File: config.mk
export PLATFORM = asap7
export DESIGN_NAME = gpio_clkin_monitor
export DESIGN_NICKNAME = d
export VERILOG_FILES = /design/src/rtl/gpio_clkin_monitor.sv
export SDC_FILE = /design/constraint.sdc
export NUM_CORES = 1
export LEC_CHECK = 0
export BUFFER_PORTS_ARGS = -buffer_cell BUFx4_ASAP7_75t_R
export CAP_MARGIN = 40
export CORE_MARGIN = 2.5
export CORE_UTILIZATION = 42
export CORNER = BC
export CTS_CLUSTER_SIZE = 25
export DETAILED_ROUTE_END_ITERATION = 8
export GPL_TIMING_DRIVEN = 0
export PLACE_DENSITY_LB_ADDON = 0.15
export SYNTH_ARGS = -nofsm -noshare
export SYNTH_HDL_FRONTEND = slang
export SYNTH_SLANG_ARGS = --single-unit
File: constraint.sdc
# times in ps, capacitances in fF
create_clock -name clk -period 371 [get_ports clk]
set_input_delay 18.55 -clock clk [delete_from_list [all_inputs] [get_ports clk]]
set_output_delay 18.55 -clock clk [all_outputs]
set_load 0.5 [all_outputs]
File: src/rtl/gpio_clkin_monitor.sv
// GPIO clock-input monitor: pin synchroniser, sticky rising-edge flags and per-window edge counters on an Avalon-MM slave.
// Optional interrupt support is compiled in with `define GPIO_CLKIN_IRQ_EN.
module gpio_clkin_monitor #(
    parameter int WIDTH       = 2,
    parameter int GATE_CYCLES = 50000000,
    parameter int CNT_W       = 32
) (
    input  logic              clk,
    input  logic              reset_n,
    input  logic [WIDTH-1:0]  pins_in,
    input  logic [1:0]        address,
    input  logic              chipselect,
    input  logic              write_n,
    input  logic [31:0]       writedata,
    output logic [31:0]       readdata,
    output logic              irq
);

    localparam int GATE_W = (GATE_CYCLES > 1) ? $clog2(GATE_CYCLES) : 1;
    localparam logic [GATE_W-1:0] GATE_LAST = GATE_W'(GATE_CYCLES - 1);
    localparam logic [CNT_W-1:0]  CNT_MAX   = '1;

    logic [WIDTH-1:0]  sync1;
    logic [WIDTH-1:0]  sync2;
    logic [WIDTH-1:0]  sync3;
    logic [WIDTH-1:0]  rise;
    logic [WIDTH-1:0]  edgecap;
    logic [WIDTH-1:0]  clr_bits;
    logic [3:0]        sel_q;
    logic [31:0]       ctrl_word;
    logic [GATE_W-1:0] gate;
    logic              gate_last;
    logic              wr_en;
    logic              wr_edgecap;
    logic              wr_ctrl;
    logic [CNT_W-1:0]  live      [WIDTH];
    logic [CNT_W-1:0]  live_next [WIDTH];
    logic [CNT_W-1:0]  latched   [WIDTH];
    logic [CNT_W-1:0]  freq_sel;
    logic [31:0]       rd_mux;
    logic              unused_wdata;

    // sync2 is the first metastability-safe stage; sync3 only exists to detect rises
    always_ff @(posedge clk or negedge reset_n) begin
        if (!reset_n) begin
            sync1 <= '0;
            sync2 <= '0;
            sync3 <= '0;
        end else begin
            sync1 <= pins_in;
            sync2 <= sync1;
            sync3 <= sync2;
        end
    end

    assign rise = sync2 & ~sync3;

    assign wr_en      = chipselect & ~write_n;
    assign wr_edgecap = wr_en && (address == 2'd1);
    assign wr_ctrl    = wr_en && (address == 2'd2);
    assign clr_bits   = wr_edgecap ? writedata[WIDTH-1:0] : '0;

    // A rise arriving together with a clearing write must not be lost
    always_ff @(posedge clk or negedge reset_n) begin
        if (!reset_n) begin
            edgecap <= '0;
        end else begin
            edgecap <= (edgecap & ~clr_bits) | rise;
        end
    end

    always_ff @(posedge clk or negedge reset_n) begin
        if (!reset_n) begin
            sel_q <= '0;
        end else if (wr_ctrl) begin
            sel_q <= writedata[3:0];
        end
    end

`ifdef GPIO_CLKIN_IRQ_EN
    logic [WIDTH-1:0] mask_q;

    always_ff @(posedge clk or negedge reset_n) begin
        if (!reset_n) begin
            mask_q <= '0;
        end else if (wr_ctrl) begin
            mask_q <= writedata[16 +: WIDTH];
        end
    end

    always_ff @(posedge clk or negedge reset_n) begin
        if (!reset_n) begin
            irq <= 1'b0;
        end else begin
            irq <= |(edgecap & mask_q);
        end
    end

    always_comb begin
        ctrl_word             = '0;
        ctrl_word[3:0]        = sel_q;
        ctrl_word[16 +: WIDTH] = mask_q;
    end
`else
    assign irq = 1'b0;

    always_comb begin
        ctrl_word      = '0;
        ctrl_word[3:0] = sel_q;
    end
`endif

    assign unused_wdata = ^writedata;

    // Free-running gate; CTRL writes deliberately have no effect on it
    always_ff @(posedge clk or negedge reset_n) begin
        if (!reset_n) begin
            gate <= '0;
        end else if (gate == GATE_LAST) begin
            gate <= '0;
        end else begin
            gate <= gate + GATE_W'(1);
        end
    end

    assign gate_last = (gate == GATE_LAST);

    always_comb begin
        live_next = live;
        for (int i = 0; i < WIDTH; i++) begin
            if (rise[i] && (live[i] != CNT_MAX)) begin
                live_next[i] = live[i] + CNT_W'(1);
            end
        end
    end

    // The terminal-cycle edge is folded into the closing window via live_next
    always_ff @(posedge clk or negedge reset_n) begin
        if (!reset_n) begin
            for (int i = 0; i < WIDTH; i++) begin
                live[i]    <= '0;
                latched[i] <= '0;
            end
        end else begin
            for (int i = 0; i < WIDTH; i++) begin
                if (gate_last) begin
                    latched[i] <= live_next[i];
                    live[i]    <= '0;
                end else begin
                    live[i]    <= live_next[i];
                end
            end
        end
    end

    always_comb begin
        freq_sel = '0;
        for (int i = 0; i < WIDTH; i++) begin
            if (sel_q == 4'(i)) begin
                freq_sel = latched[i];
            end
        end
    end

    always_comb begin
        rd_mux = '0;
        case (address)
            2'd0:    rd_mux[WIDTH-1:0] = sync2;
            2'd1:    rd_mux[WIDTH-1:0] = edgecap;
            2'd2:    rd_mux            = ctrl_word;
            default: rd_mux[CNT_W-1:0] = freq_sel;
        endcase
    end

    always_ff @(posedge clk or negedge reset_n) begin
        if (!reset_n) begin
            readdata <= '0;
        end else begin
            readdata <= rd_mux;
        end
    end

endmodule

Word-level counts from Yosys, hierarchy flattened --
Index checks and enable logic that the tools add are counted.
Cells by class: equal/unequal tests 6, add/subtract/negate cells 3, bitwise logic cells 7, reduce and logical (&&, ||, !) cells 7, muxes and demuxes 10
Operators with widths (number):
- 32-bit 2-to-1 mux | 6
- 32-bit by 1-bit adder with 32-bit output, second input constant | 2
- 32-bit inequality test, second input constant | 2
- 30-bit case mux with 2 select lines | 1
- 26-bit by 1-bit adder with 26-bit output, second input constant | 1
- 26-bit equality test, second input constant | 1
- 26-bit 2-to-1 mux | 1
- 2-bit case mux with 3 select lines | 1
- 2-bit bitwise AND | 2
- 4-bit by 1-bit equality test with 1-bit output, second input constant | 1
- 1-bit logical AND | 4
- 4-bit zero test | 1
- 2-bit inverter | 2
- 2-bit by 1-bit equality test with 1-bit output, second input constant | 1
- 2-bit equality test, second input constant | 1
- 2-bit zero test | 1
- 2-bit 2-to-1 mux | 1
- 2-bit bitwise OR | 1
- 2-bit OR reduction | 1
- 1-bit bitwise AND | 1
- 1-bit inverter | 1
Storage, ports and cells: input port bits 40, flip-flop bits (word level) 198

Longest topological paths before layout --
Gate-level depths: netlist of the first run.
word-level depth 7, mapped depth 9

Worst setup path before layout of the first run --
OpenSTA, ideal clock, no wires.
path kind register to register, from register live[8] in the netlist's numbering, to register live[6] in the netlist's numbering, buffers on the path 2, arrival time 229.0 ps, clock period less this slack 243.8 ps, cell stages (with the launch flop) 8, data required time 356.2 ps, library setup time 14.8 ps, path slack 127.2 ps, cells stage by stage DFFASRHQNx1 OR5x1 OR4x1 BUFx6f OA31x2 BUFx12f NAND2x1 AND3x2
Between the ends: longest elaborated chain between the ends 4
Ends and longest elaborated chain:
- from (decl) | RTL line 36 | logic [CNT_W-1:0] live [WIDTH];
- from (signal, indexed assignment) | RTL line 150 | live[i] <= live_next[i];
- 32-bit inequality test | RTL line 131 | if (rise[i] && (live[i] != CNT_MAX)) begin
- 1-bit logical AND | RTL line 131
- 32-bit 2-to-1 mux | RTL line 131
- 32-bit 2-to-1 mux | RTL line 146 | if (gate_last) begin
Every way passes these cells. A chain may end at the register's enable or synchronous reset.

Final worst setup path of the first run --
from register live[7] in the netlist's numbering, to register live[26] in the netlist's numbering
Between the ends: longest elaborated chain between the ends 4, elaborated cells between the ends (all ways) 5
Ends and longest elaborated chain (RTL line):
- branches (longest 2 deep; another with 32-bit by 1-bit adder with 32-bit output)
- 32-bit 2-to-1 mux (*) | 131
- 32-bit 2-to-1 mux (*) | 146
Mark *: on every way between the ends.

==> key figures, run 1 <==
Outcome
  • Run status: completed

Detailed routing
  • DRC violation count after routing: 0
  • Detailed-routing wirelength on M2: 1.52 mm
  • Number of DRC markers after the initial detailed-route iteration: between 200 and 250
  • Detailed-route wire length: 3.62 mm
  • Via density per instance: 7.45
  • M4 wirelength from detailed routing: 324 um
  • Via count: 10,500
  • First-pass DRT Iterations: 4
  • Drt wl/cell: between 2 and 3 um
  • M3 WL: around 1.7 mm
  • Final ANT Viol Nets: 0

Run
  • Max cap viols: 0

Layout
  • Final Util: 49.7%
  • Design Area, Final: ~180 um2
  • Nets@finish: approximately 1,300
  • Antenna diode count: 0
  • Layout overhead on the synthesized area: 16.2%
  • Share of post-route cells with drive strength above 1: roughly 29%

Power
  • Areal power density over the cells: between 7000 and 8000 nW/um2
  • Sequential Power Share: just over 40%
  • Leakage: 86.2 nW
  • Final Power: 1.37 mW
  • Clock network fraction of design power: approximately 44%
  • Sw Ratio: ~33%
  • Worst-case vdd ir drop: 3160 uV
  • Net Switching: around 450 uW
  • Internal power consumption: approximately 920 uW
  • Proportion of power drawn by combinational gates: 15.4%

GRT
  • Largest net degree at the start of global routing: just over 70
  • Overall Global Routing Usage: between 7 and 8%
  • Global-route wire length before repair: between 5 and 6 mm
  • Vias in the first global route: around 9,300
  • Remaining Overflow, GRT: 0

Floorplan
  • Die extent in x: roughly 24 um
  • Number of primary I/O pins: 73
  • Initial Utilization: 42.8%
  • Area of the core region: roughly 360 um2
  • Die Outline Area: around 580 um2
  • Die outline height: 24.2 um
  • Row Count: 70

Clock tree
  • CTS Root Buffer Type: BUFx4
  • Setup Fix Bufs, Post-CTS: 0
  • Max H-tree Level: 4
  • Number of clock sinks: around 200
  • Post-CTS clock slew at the launch and capture registers of the worst setup and hold paths: 14 ps
  • Clk buf depth: 2
  • Clock tree from TritonCTS: done
  • Clock latency on the worst-skew pair: around 66 ps
  • Cts bufs inserted: 17

STA
  • Setup TNS: 0 ps
  • Max-slew headroom: just under 50%
  • Post-layout min period: roughly 270 ps
  • Setup repair after global routing missed its margin: false
  • Highest attainable clock frequency: between 3000 and 4000 MHz
  • Clock skew after layout: 5.52 ps
  • Total setup violations reported at the end of the flow: 0
  • Count of final hold-check violations: 0
  • Slew Limit Fails: 0
  • Worst Tran Pin Value: ~160 ps
  • Post-route clock period utilization: around 74%
  • Final critical-path setup slack: approximately 97 ps

Hold path
  • Min-delay worst type: in2reg

Yosys
  • Leading cell types by total area after synthesis: DFFASRHQNx1 (49%), AO31x2 (6.2%), NOR2x1 (5.9%), OAI21x1 (3.2%), OA22x2 (3.1%)
  • Synth warn: 1
  • Synth cell types: 47
  • Area share of the leading cell type in the synthesized netlist: 48.6%
  • Cell area after synthesis: around 150 um2
  • Cell type with the highest aggregate area in the netlist: DFFASRHQNx1
  • Mean instance size in the synthesized netlist: 0.159 um2
  • Portion of the post-synthesis area used by sequential elements: between 40 and 50%
  • Gate count after technology mapping: around 970
  • Flip-flop and latch count after synthesis: approximately 200

Critical path
  • Arr. time, crit path: around 320 ps
  • Worst Setup Path Type: reg2reg
  • Critical Path Source Type: flop
  • Endpoint type of the worst setup path: flop
  • Worst Path Max Fanout: 10
  • Worst EP required: 420 ps

Place
  • Placed standard-cell area: 172 um2
  • IO buf count: 43
  • Estimated wirelength of the detail-placed design: roughly 2.6 mm
  • Routability cong.: between 0.5 and 0.6
  • DP Worst Slack: approximately 110 ps
## power by group through the flow
stage	logic [mW]	clock network (mW)	registers, mW
6_report	0.210	0.599	0.560
2_1_floorplan	0.158	0	0.566
3_5_place_dp	0.199	0	0.571
4_1_cts	0.208	0.608	0.560
5_1_grt	0.222	0.629	0.563
3_3_place_gp	0.194	0	0.573
## layout make-up
class / instances / area [um2]
tap: 140 / 4.08
sequential: 198 / 75.1
timing repair buffer: 78 / 7.68
fill: 1850 / 182
clock inverter: 7 / 0.569
tie: 199 / 8.70
buffer: 56 / 4.88
clock buffer: 23 / 4.07
multi-input combinational: 623 / 70.5
inverter: 92 / 4.02
## worst max-delay path, stage by stage, from the launching register on
cell and delay [ps]:
DFFASRHQNx1 59, OR5x1 49, OR4x1 33, BUFx6f 17, OA31x2 31, BUFx12f 22
NAND3x2 16, AND3x2 22
## kinds of logic (layout without fill, tap and decap cells)
| family | Yosys count | in the layout | synth area share (%) |
|---|---|---|---|
| AOI/OAI and AO/OA | 218 | 218 | 19.8 |
| xor gates and xnor gates | 13 | 13 | 1.35 |
| buffers and inverters | 148 | 256 | 5.76 |
| DFF | 198 | 198 | 48.6 |
| other | 2 | 199 | 0.0566 |
| and+or+nand+nor | 392 | 392 | 24.5 |
## flip-flops by register name, indices dropped and copies added, names as in the netlist, 4 cells and up
signal / count
latched: 64
live: 64
readdata: 32
gate: 26
sel_q: 4
## metal layers
metal	up-vias	share of wire [%]	GRT usage, %
M6	0	0	0
M1	3796	-	-
M5	0	1.4	1.39
M7	-	0	0
M3	577	48	14.3
M4	42	8.9	2.00
M2	6128	42	18.5
## placed cells by master, fill, tap and decap left out, drive strengths merged
cell       synthesis  final
AO21              44     44
AOI22              1      1
NAND3              5      5
AOI21              4      4
AO32               4      4
AND4               9      9
AO211              2      2
AO31              41     41
OA222              1      1
XNOR2              3      3
TIELO              1      1
AND3              59     59
AND2              21     21
OA22              33     33
AOI211             1      1
NAND2             34     34
AO22               3      3
TIEHI              1    198
OA211             10     10
NOR2             104    104
BUF               56    157
OAI22              5      5
OR3               43     43
OA21              22     22
INV               92     99
OR5               26     26
XOR2              10     10
DFFASRHQN        198    198
OR4               42     42
OA31               4      4
NOR3              12     12
OAI21             43     43
AND5               3      3
OR2               34     34
## metrics by stage
step / hold WS [ps] / instances
2_1_floorplan: 1.65 / 1168
3_3_place_gp: 24.9 / 1351
3_5_place_dp: 25.0 / 1353
4_1_cts: 0.0294 / 1415
5_1_grt: 0.115 / 1416
6_report: 4.31 / 1416
## cell usage after synthesis (all sizes together)
library cell and number:
AO21 44, AND2 21, OAI21 43, XNOR2 3, OA222 1, OA211 10
AO31 41, DFFASRHQN 198, INV 92, XOR2 10, AOI21 4, OR4 42
OR5 26, AOI211 1, TIEHI 1, AOI22 1, NOR3 12, BUF 56
TIELO 1, AO22 3, OA21 22, OR3 43, AO211 2, OAI22 5
NAND3 5, NOR2 104, AO32 4, AND4 9, NAND2 34, AND3 59
OA31 4, OR2 34, OA22 33, AND5 3
## timing repair
item / 4_1_cts / 5_1_grt
endpoints found under the hold margin: 74 / 0
setup endpoints to repair: 0 / 0
hold buffers: 32 / 0
resized for setup: 0 / 0
## final timing paths
path / startpoint / to / slack [ps] / cells after the start
min: address[0] / readdata[3] / 4 / 5
max reg2reg: live[7] / live[26] / 97 / 7
max in group asynchronous: reset_n / gate[6] / 271 / 6
min in group asynchronous: reset_n / readdata[2] / 6 / 5
max: live[7] / live[26] / 97 / 7
min reg2reg: sync1[1] / sync2[1] / 31 / 1
(Power assumes the default switching activity.)
==> run 2, diff against run 1 <==
--- a/config.mk
+++ b/config.mk
@@ -5,6 +5,7 @@
 export SDC_FILE = /design/constraint.sdc
 export NUM_CORES = 1
 export LEC_CHECK = 0
+export ABC_AREA = 1
 export BUFFER_PORTS_ARGS = -buffer_cell BUFx4_ASAP7_75t_R
 export CAP_MARGIN = 40
 export CORE_MARGIN = 2.5
==> constraint.sdc (replaced) <==
# times in ps, capacitances in fF
create_clock -name clk -period 240 [get_ports clk]
set_input_delay 12 -clock clk [delete_from_list [all_inputs] [get_ports clk]]
set_output_delay 12 -clock clk [all_outputs]
set_load 0.5 [all_outputs]
==> key figures, run 2 <==
GRT
  • Global routing usage on M2: 16.7% (-1.8 points)
  • Overall Global Routing Usage: 7.13% (-0.29 points)
  • Remaining Overflow, GRT: 0 (unchanged)
  • M4 capacity usage during global routing: 2.07% (+0.067 points)
  • Largest net degree at the start of global routing: 68 (-4.2%)
  • Global-route wire length before repair: 5.52 mm (+0.75%)
  • GRT M3 Usage: 14.2% (-0.043 points)
  • Vias in the first global route: 9,842 (+5.7%)
  • Most crowded layer after global routing: M2

Yosys
  • Count leader, synth: NOR2x1
  • Flip-flop and latch count after synthesis: 198 (unchanged)
  • Gate count after technology mapping: 1,207 (+24%)
  • Post-synth ARST share: 100% (unchanged)
  • Area share of the leading cell type in the synthesized netlist: 44.7% (-3.9 points)
  • Mean instance size in the synthesized netlist: 0.139 um2 (-13%)
  • Cell area after synthesis: 168 um2 (+8.7%)
  • Synth cell types: 36 (-23%)
  • Cell type with the highest aggregate area in the netlist: DFFASRHQNx1
  • Synth warn: 1 (unchanged)
  • Portion of the post-synthesis area used by sequential elements: 44.7% (-3.9 points)
  • Leading cell types by total area after synthesis: DFFASRHQNx1 (45%), NOR2x1 (10%), NAND2x1 (8.5%), OAI21x1 (8.5%), INVx1 (4.4%)
  • Dominant synthesized flop cell: DFFASRHQNx1
  • Top cells by count, synth: NOR2x1 (200), DFFASRHQNx1 (198), INVx1 (168)

Critical path
  • Worst Path Max Fanout: 10 (unchanged)
  • Worst Setup Path Type: reg2reg
  • Endpoint type of the worst setup path: flop
  • Arr. time, crit path: 286 ps (-37 ps)
  • Critical Path Source Type: flop
  • Worst EP required: 291 ps (-130 ps)

Layout
  • Commonest cells after routing, fill and taps aside: DFFASRHQNx1 (198), TIEHIx1 (198), NOR2x1 (197)
  • Layout overhead on the synthesized area: 19.4%
  • Antenna diode count: 0 (unchanged)
  • Regs by FF count: latched (64), live (64), readdata (32)
  • Share of post-route cells with drive strength above 1: 25.8% (-2.7 points)
  • Design Area, Final: 201 um2 (+12%)
  • Nets@finish: 1,606 (+23%)

Detailed routing
  • First-pass DRT Iterations: 4 (unchanged)
  • DRC violation count after routing: 0 (unchanged)
  • Number of DRC markers after the initial detailed-route iteration: 187 (-20%)
  • Drt wl/cell: 2.09 um (-18%)
  • Via count: 11,000 (+4.7%)
  • Detailed-route wire length: 3.60 mm (-0.66%)
  • Final ANT Viol Nets: 0 (unchanged)
  • Via density per instance: 6.41 (-14%)

STA
  • Slew Limit Fails: 0 (unchanged)
  • Highest attainable clock frequency: 4260 MHz (+16%)
  • Total setup violations reported at the end of the flow: 0 (unchanged)
  • Setup repair after global routing missed its margin: true
  • Worst Tran Pin Value: 181 ps (+20.4 ps)
  • Setup TNS: 0 ps (unchanged)
  • Clock skew after layout: 5.92 ps (+0.401 ps)
  • Count of final hold-check violations: 0 (unchanged)
  • Max-slew headroom: 43.4% (-6.4 points)
  • Post-layout min period: 235 ps (-38.7 ps)
  • Post-route clock period utilization: 97.9% (+24 points)

Place
  • Placed standard-cell area: 186 um2 (+7.9%)
  • Routability cong.: 0.559 (-3.5%)
  • IO buf count: 43 (unchanged)
  • Estimated wirelength of the detail-placed design: 2.70 mm (+2.2%)

Floorplan
  • Die outline height: 25.0 um (+3.4%)
  • Number of primary I/O pins: 73 (unchanged)
  • Area of the core region: 393 um2 (+8.7%)
  • Row Count: 73 (+4.3%)
  • Die extent in x: 25.0 um (+3.4%)
  • Initial Utilization: 42.8% (about the same)
  • Die Outline Area: 625 um2 (+6.9%)

Clock tree
  • Clock latency on the worst-skew pair: 68 ps (+2 ps)
  • Clk buf depth: 2 (unchanged)
  • Clock tree from TritonCTS: done
  • Post-CTS clock slew at the launch and capture registers of the worst setup and hold paths: 13 ps (about the same)
  • CTS Root Buffer Type: BUFx4
  • Number of clock sinks: 198 (unchanged)
  • Cts bufs inserted: 17 (unchanged)
  • Max H-tree Level: 4 (unchanged)

Power
  • Areal power density over the cells: 11,400 nW/um2 (+50%)
  • Worst-case vdd ir drop: 5470 uV (+73%)
  • Leakage: 105 nW (+22%)

Outcome
  • Run status: completed

Hold path
  • Min-delay worst type: in2reg

Run
  • Max cap viols: 0 (unchanged)
run 2: cell families after synthesis:
kind of cell / synth area share, %
buf+inv: 7.26
xor+xnor: 3.82
compound gates: 16.4
simple gates: 27.8
other cells: 0.0521
flops: 44.7
run 2: path summary, 6_finish.rpt:
| check | start | end | slack [ps] | depth (start not counted) |
|---|---|---|---|---|
| worst max-delay path | gate[0] | latched[22] | 5 | 11 |
| worst max register to register | gate[0] | latched[22] | 5 | 11 |
| max in group asynchronous | reset_n | latched[22] | 152 | 6 |
| worst min-delay path | pins_in[0] | sync1[0] | 8 | 6 |
| min in group asynchronous | reset_n | sync2[1] | 10 | 5 |
| worst min register to register | sync1[0] | sync2[0] | 31 | 1 |
run 2: worst max-delay path, cell delays in order, from the launching register on:
cell and delay, ps:
DFFASRHQNx1 53, NOR2x2 15, NAND2x2 10, NOR2x2 13, AND3x1 22, BUFx6f 14, INVx4 5, NOR2x2 15
INVx4 14, BUFx12f 17, BUFx12f 18, OAI21x1 11
run 2: what timing repair did:
item	4_1_cts	5_1_grt
hold buffers	44	0
endpoints found under the setup margin	116	118
pin swaps	3	22
gates resized for setup	16	11
endpoints found under the hold margin	78	0
setup buffers	13	40
run 2: report_power, final:
part           switching (mW)  internal (mW)
registers              0.0443          0.782
logic                   0.214          0.199
clock network           0.457          0.593
total                   0.716           1.57
run 2: cell type report:
| type | count | area, um2 |
|---|---|---|
| plain buffers | 45 | 4.96 |
| clock buffers | 26 | 5.03 |
| clock inverters | 4 | 0.365 |
| fillers | 2132 | 192 |
| inverters | 173 | 7.71 |
| multi-input cells | 789 | 81.2 |
| flip-flops and latches | 198 | 75.1 |
| well taps | 146 | 4.26 |
| tie cells | 199 | 8.70 |
| repair buffers | 143 | 13.4 |
run 2: routing by layer:
| layer | wire length [um] | share of wire, % |
|---|---|---|
| M4 | 259 | 7.2 |
| M6 | 0 | 0 |
| M3 | 1790 | 50 |
| M7 | 0 | 0 |
| M2 | 1490 | 41 |
| M5 | 64 | 1.8 |
run 2: stage by stage:
step / hold WS (ps) / setup WS [ps] / util [%] / power, mW / instances
finish: 7.81 / 5.03 / 51.1 / 2.29 / 1723
global route: 2.28 / -0.941 / 51.1 / 2.37 / 1723
CTS: 1.72 / -0.278 / 50.0 / 2.27 / 1682
detailed placement: 18.3 / -7.70 / 47.4 / 1.19 / 1595
global placement: 18.3 / -8.34 / 47.2 / 1.19 / 1593
floorplan: -4.90 / 13.9 / - / 1.12 / 1404
==> run 3, diff against run 2 <==
--- a/config.mk
+++ b/config.mk
@@ -8,13 +8,16 @@
 export ABC_AREA = 1
 export BUFFER_PORTS_ARGS = -buffer_cell BUFx4_ASAP7_75t_R
 export CAP_MARGIN = 40
+export CORE_ASPECT_RATIO = 1.4
 export CORE_MARGIN = 2.5
 export CORE_UTILIZATION = 42
 export CORNER = BC
 export CTS_CLUSTER_SIZE = 25
 export DETAILED_ROUTE_END_ITERATION = 8
+export GPL_ROUTABILITY_DRIVEN = 0
 export GPL_TIMING_DRIVEN = 0
 export PLACE_DENSITY_LB_ADDON = 0.15
 export SYNTH_ARGS = -nofsm -noshare
 export SYNTH_HDL_FRONTEND = slang
 export SYNTH_SLANG_ARGS = --single-unit
+export TNS_END_PERCENT = 5
==> key figures, run 3 (same netlist as run 2, synthesis figures left out) <==
Layout
  • Commonest cells after routing, fill and taps aside: NOR2x1 (199), DFFASRHQNx1 (198), TIEHIx1 (198)
  • Leading cell type in the layout, fill and taps excluded: NOR2x1
  • Layout overhead on the synthesized area: 20.9%
  • Final Util: 51.9% (+0.83 points)
  • Design Area, Final: 203 um2 (+1.2%)
  • Multi-input combinational cell area: 81.2 um2 (unchanged)
  • Final Non-Filler Cells: 1,746 (+1.3%)
  • Nets@finish: 1,602 (-0.25%)
  • Share of post-route cells with drive strength above 1: 25.7% (-0.14 points)
  • Number of filler instances in the final layout: 2,075 (-2.7%)
  • Regs by FF count: latched (64), live (64), readdata (32)
  • Antenna diode count: 0 (unchanged)
  • Seq. cell area: 75.1 um2 (unchanged)

STA
  • Post-route clock period utilization: 97.5% (-0.41 points)
  • Total setup violations reported at the end of the flow: 0 (unchanged)
  • Final critical-path setup slack: 6.02 ps (+0.992 ps)
  • Slew Limit Fails: 0 (unchanged)
  • Count of final hold-check violations: 0 (unchanged)
  • Post-layout min period: 234 ps (-0.992 ps)
  • Final hold slack: 4.00 ps (-3.80 ps)
  • Clock skew after layout: 8.11 ps (+2.19 ps)
  • Max-slew headroom: 61.1% (+18 points)
  • Highest attainable clock frequency: 4270 MHz (+0.42%)
  • Setup repair after global routing missed its margin: true
  • Worst Tran Pin Value: 125 ps (-56.6 ps)
  • Setup TNS: 0 ps (unchanged)

Floorplan
  • Number of primary I/O pins: 73 (unchanged)
  • Row Count: 86 (+18%)
  • Die Outline Area: 628 um2 (+0.46%)
  • Die outline height: 28.7 um (+15%)
  • Die extent in x: 21.9 um (-12%)
  • Initial Utilization: 43.0% (+0.17 points)
  • Area of the core region: 391 um2 (-0.39%)

Place
  • IO buf count: 43 (unchanged)
  • DP Worst Slack: -8.78 ps (-1.08 ps)
  • Estimated wirelength of the detail-placed design: 2.77 mm (+2.8%)
  • Placed standard-cell area: 187 um2 (+0.58%)
  • Cell Count Post-Placement: 1,622 (+1.7%)

Detailed routing
  • Via count: 11,000 (-0.82%)
  • First-pass DRT Iterations: 4 (unchanged)
  • Via density per instance: 6.27 (-2.1%)
  • Number of DRC markers after the initial detailed-route iteration: 171 (-8.6%)
  • Detailed-route wire length: 3.58 mm (-0.47%)
  • Final ANT Viol Nets: 0 (unchanged)
  • DRC violation count after routing: 0 (unchanged)
  • Drt wl/cell: 2.05 um (-1.8%)

Power
  • Worst-case vdd ir drop: 8020 uV (+47%)
  • Areal power density over the cells: 12,500 nW/um2 (+9.8%)
  • Final Power: 2.55 mW (+11%)
  • Leakage: 107 nW (+2.2%)

Hold path
  • Min-delay worst type: in2reg
  • Hold Crit Depth: 5 (-1)

Critical path
  • Worst EP required: 284 ps (-7 ps)
  • Endpoint type of the worst setup path: flop
  • R2r worst-path depth: 7 (-4)
  • Critical Path Source Type: flop
  • Arr. time, crit path: 278 ps (-8 ps)
  • Worst Path Max Fanout: 5 (-5)
  • Worst Setup Path Type: reg2reg

Outcome
  • Run status: completed

Clock tree
  • Cts bufs inserted: 17 (unchanged)
  • CTS Root Buffer Type: BUFx8
  • Clock latency on the worst-skew pair: 64 ps (-5 ps)
  • Clock tree from TritonCTS: done
  • Number of clock sinks: 198 (unchanged)
  • Post-CTS clock slew at the launch and capture registers of the worst setup and hold paths: 12 ps (-2 ps)
  • Clk buf depth: 2 (unchanged)
  • Max H-tree Level: 4 (unchanged)

GRT
  • Largest net degree at the start of global routing: 75 (+10%)
  • Global-route wire length before repair: 5.55 mm (+0.71%)
  • Vias in the first global route: 10,100 (+2.8%)
  • Overall Global Routing Usage: 6.95% (-0.18 points)
  • Remaining Overflow, GRT: 0 (unchanged)

Run
  • Max cap viols: 0 (unchanged)
[run 3: routing by layer]
layer / vias to the layer above / wire (um) / global-route usage (%)
M6: 0 / 0 / 0
M3: 336 / 2030 / 16.1
M2: 6283 / 1300 / 14.3
M1: 4267 / - / -
M5: 0 / 77 / 1.54
M7: - / 0 / 0
M4: 64 / 175 / 1.28
[run 3: repair_timing]
action	CTS	global route
resized for setup	10	8
hold endpoints to repair	79	0
pin swaps	3	17
hold buffers	34	0
setup buffers	18	41
setup endpoints to repair	121	125
[run 3: final timing paths]
path                                 to    startpoint  slack, ps
max reg2reg                    live[13]       live[0]          6
min reg2reg                    sync2[0]      sync1[0]         32
max                            live[13]       live[0]          6
max in group asynchronous  readdata[27]       reset_n         64
min in group asynchronous    latched[4]       reset_n          6
min                            sel_q[3]  writedata[3]          4
[run 3: critical path: stages, from the launching register on]
cell         delay (ps)
DFFASRHQNx1          51
NOR2x1               24
NAND2x1              30
NOR2x1               29
NAND2x2              25
XOR2x2               27
NOR2x1               11
OA21x2               17
[run 3: area by class of cell]
type / count / share of cell area (%)
clock inverter: 8 / 0.452
tap: 172 / 2.47
timing repair buffer: 139 / 6.45
sequential: 198 / 36.9
tie: 199 / 4.28
inverter: 173 / 3.77
clock buffer: 23 / 3.22
multi-input combinational: 789 / 40.0
buffer: 45 / 2.42
[run 3: power breakdown]
part	leakage [nW]	internal (mW)	switching [mW]
logic	80.1	0.195	0.209
clock network	7.05	0.796	0.522
registers	20.2	0.784	0.0407
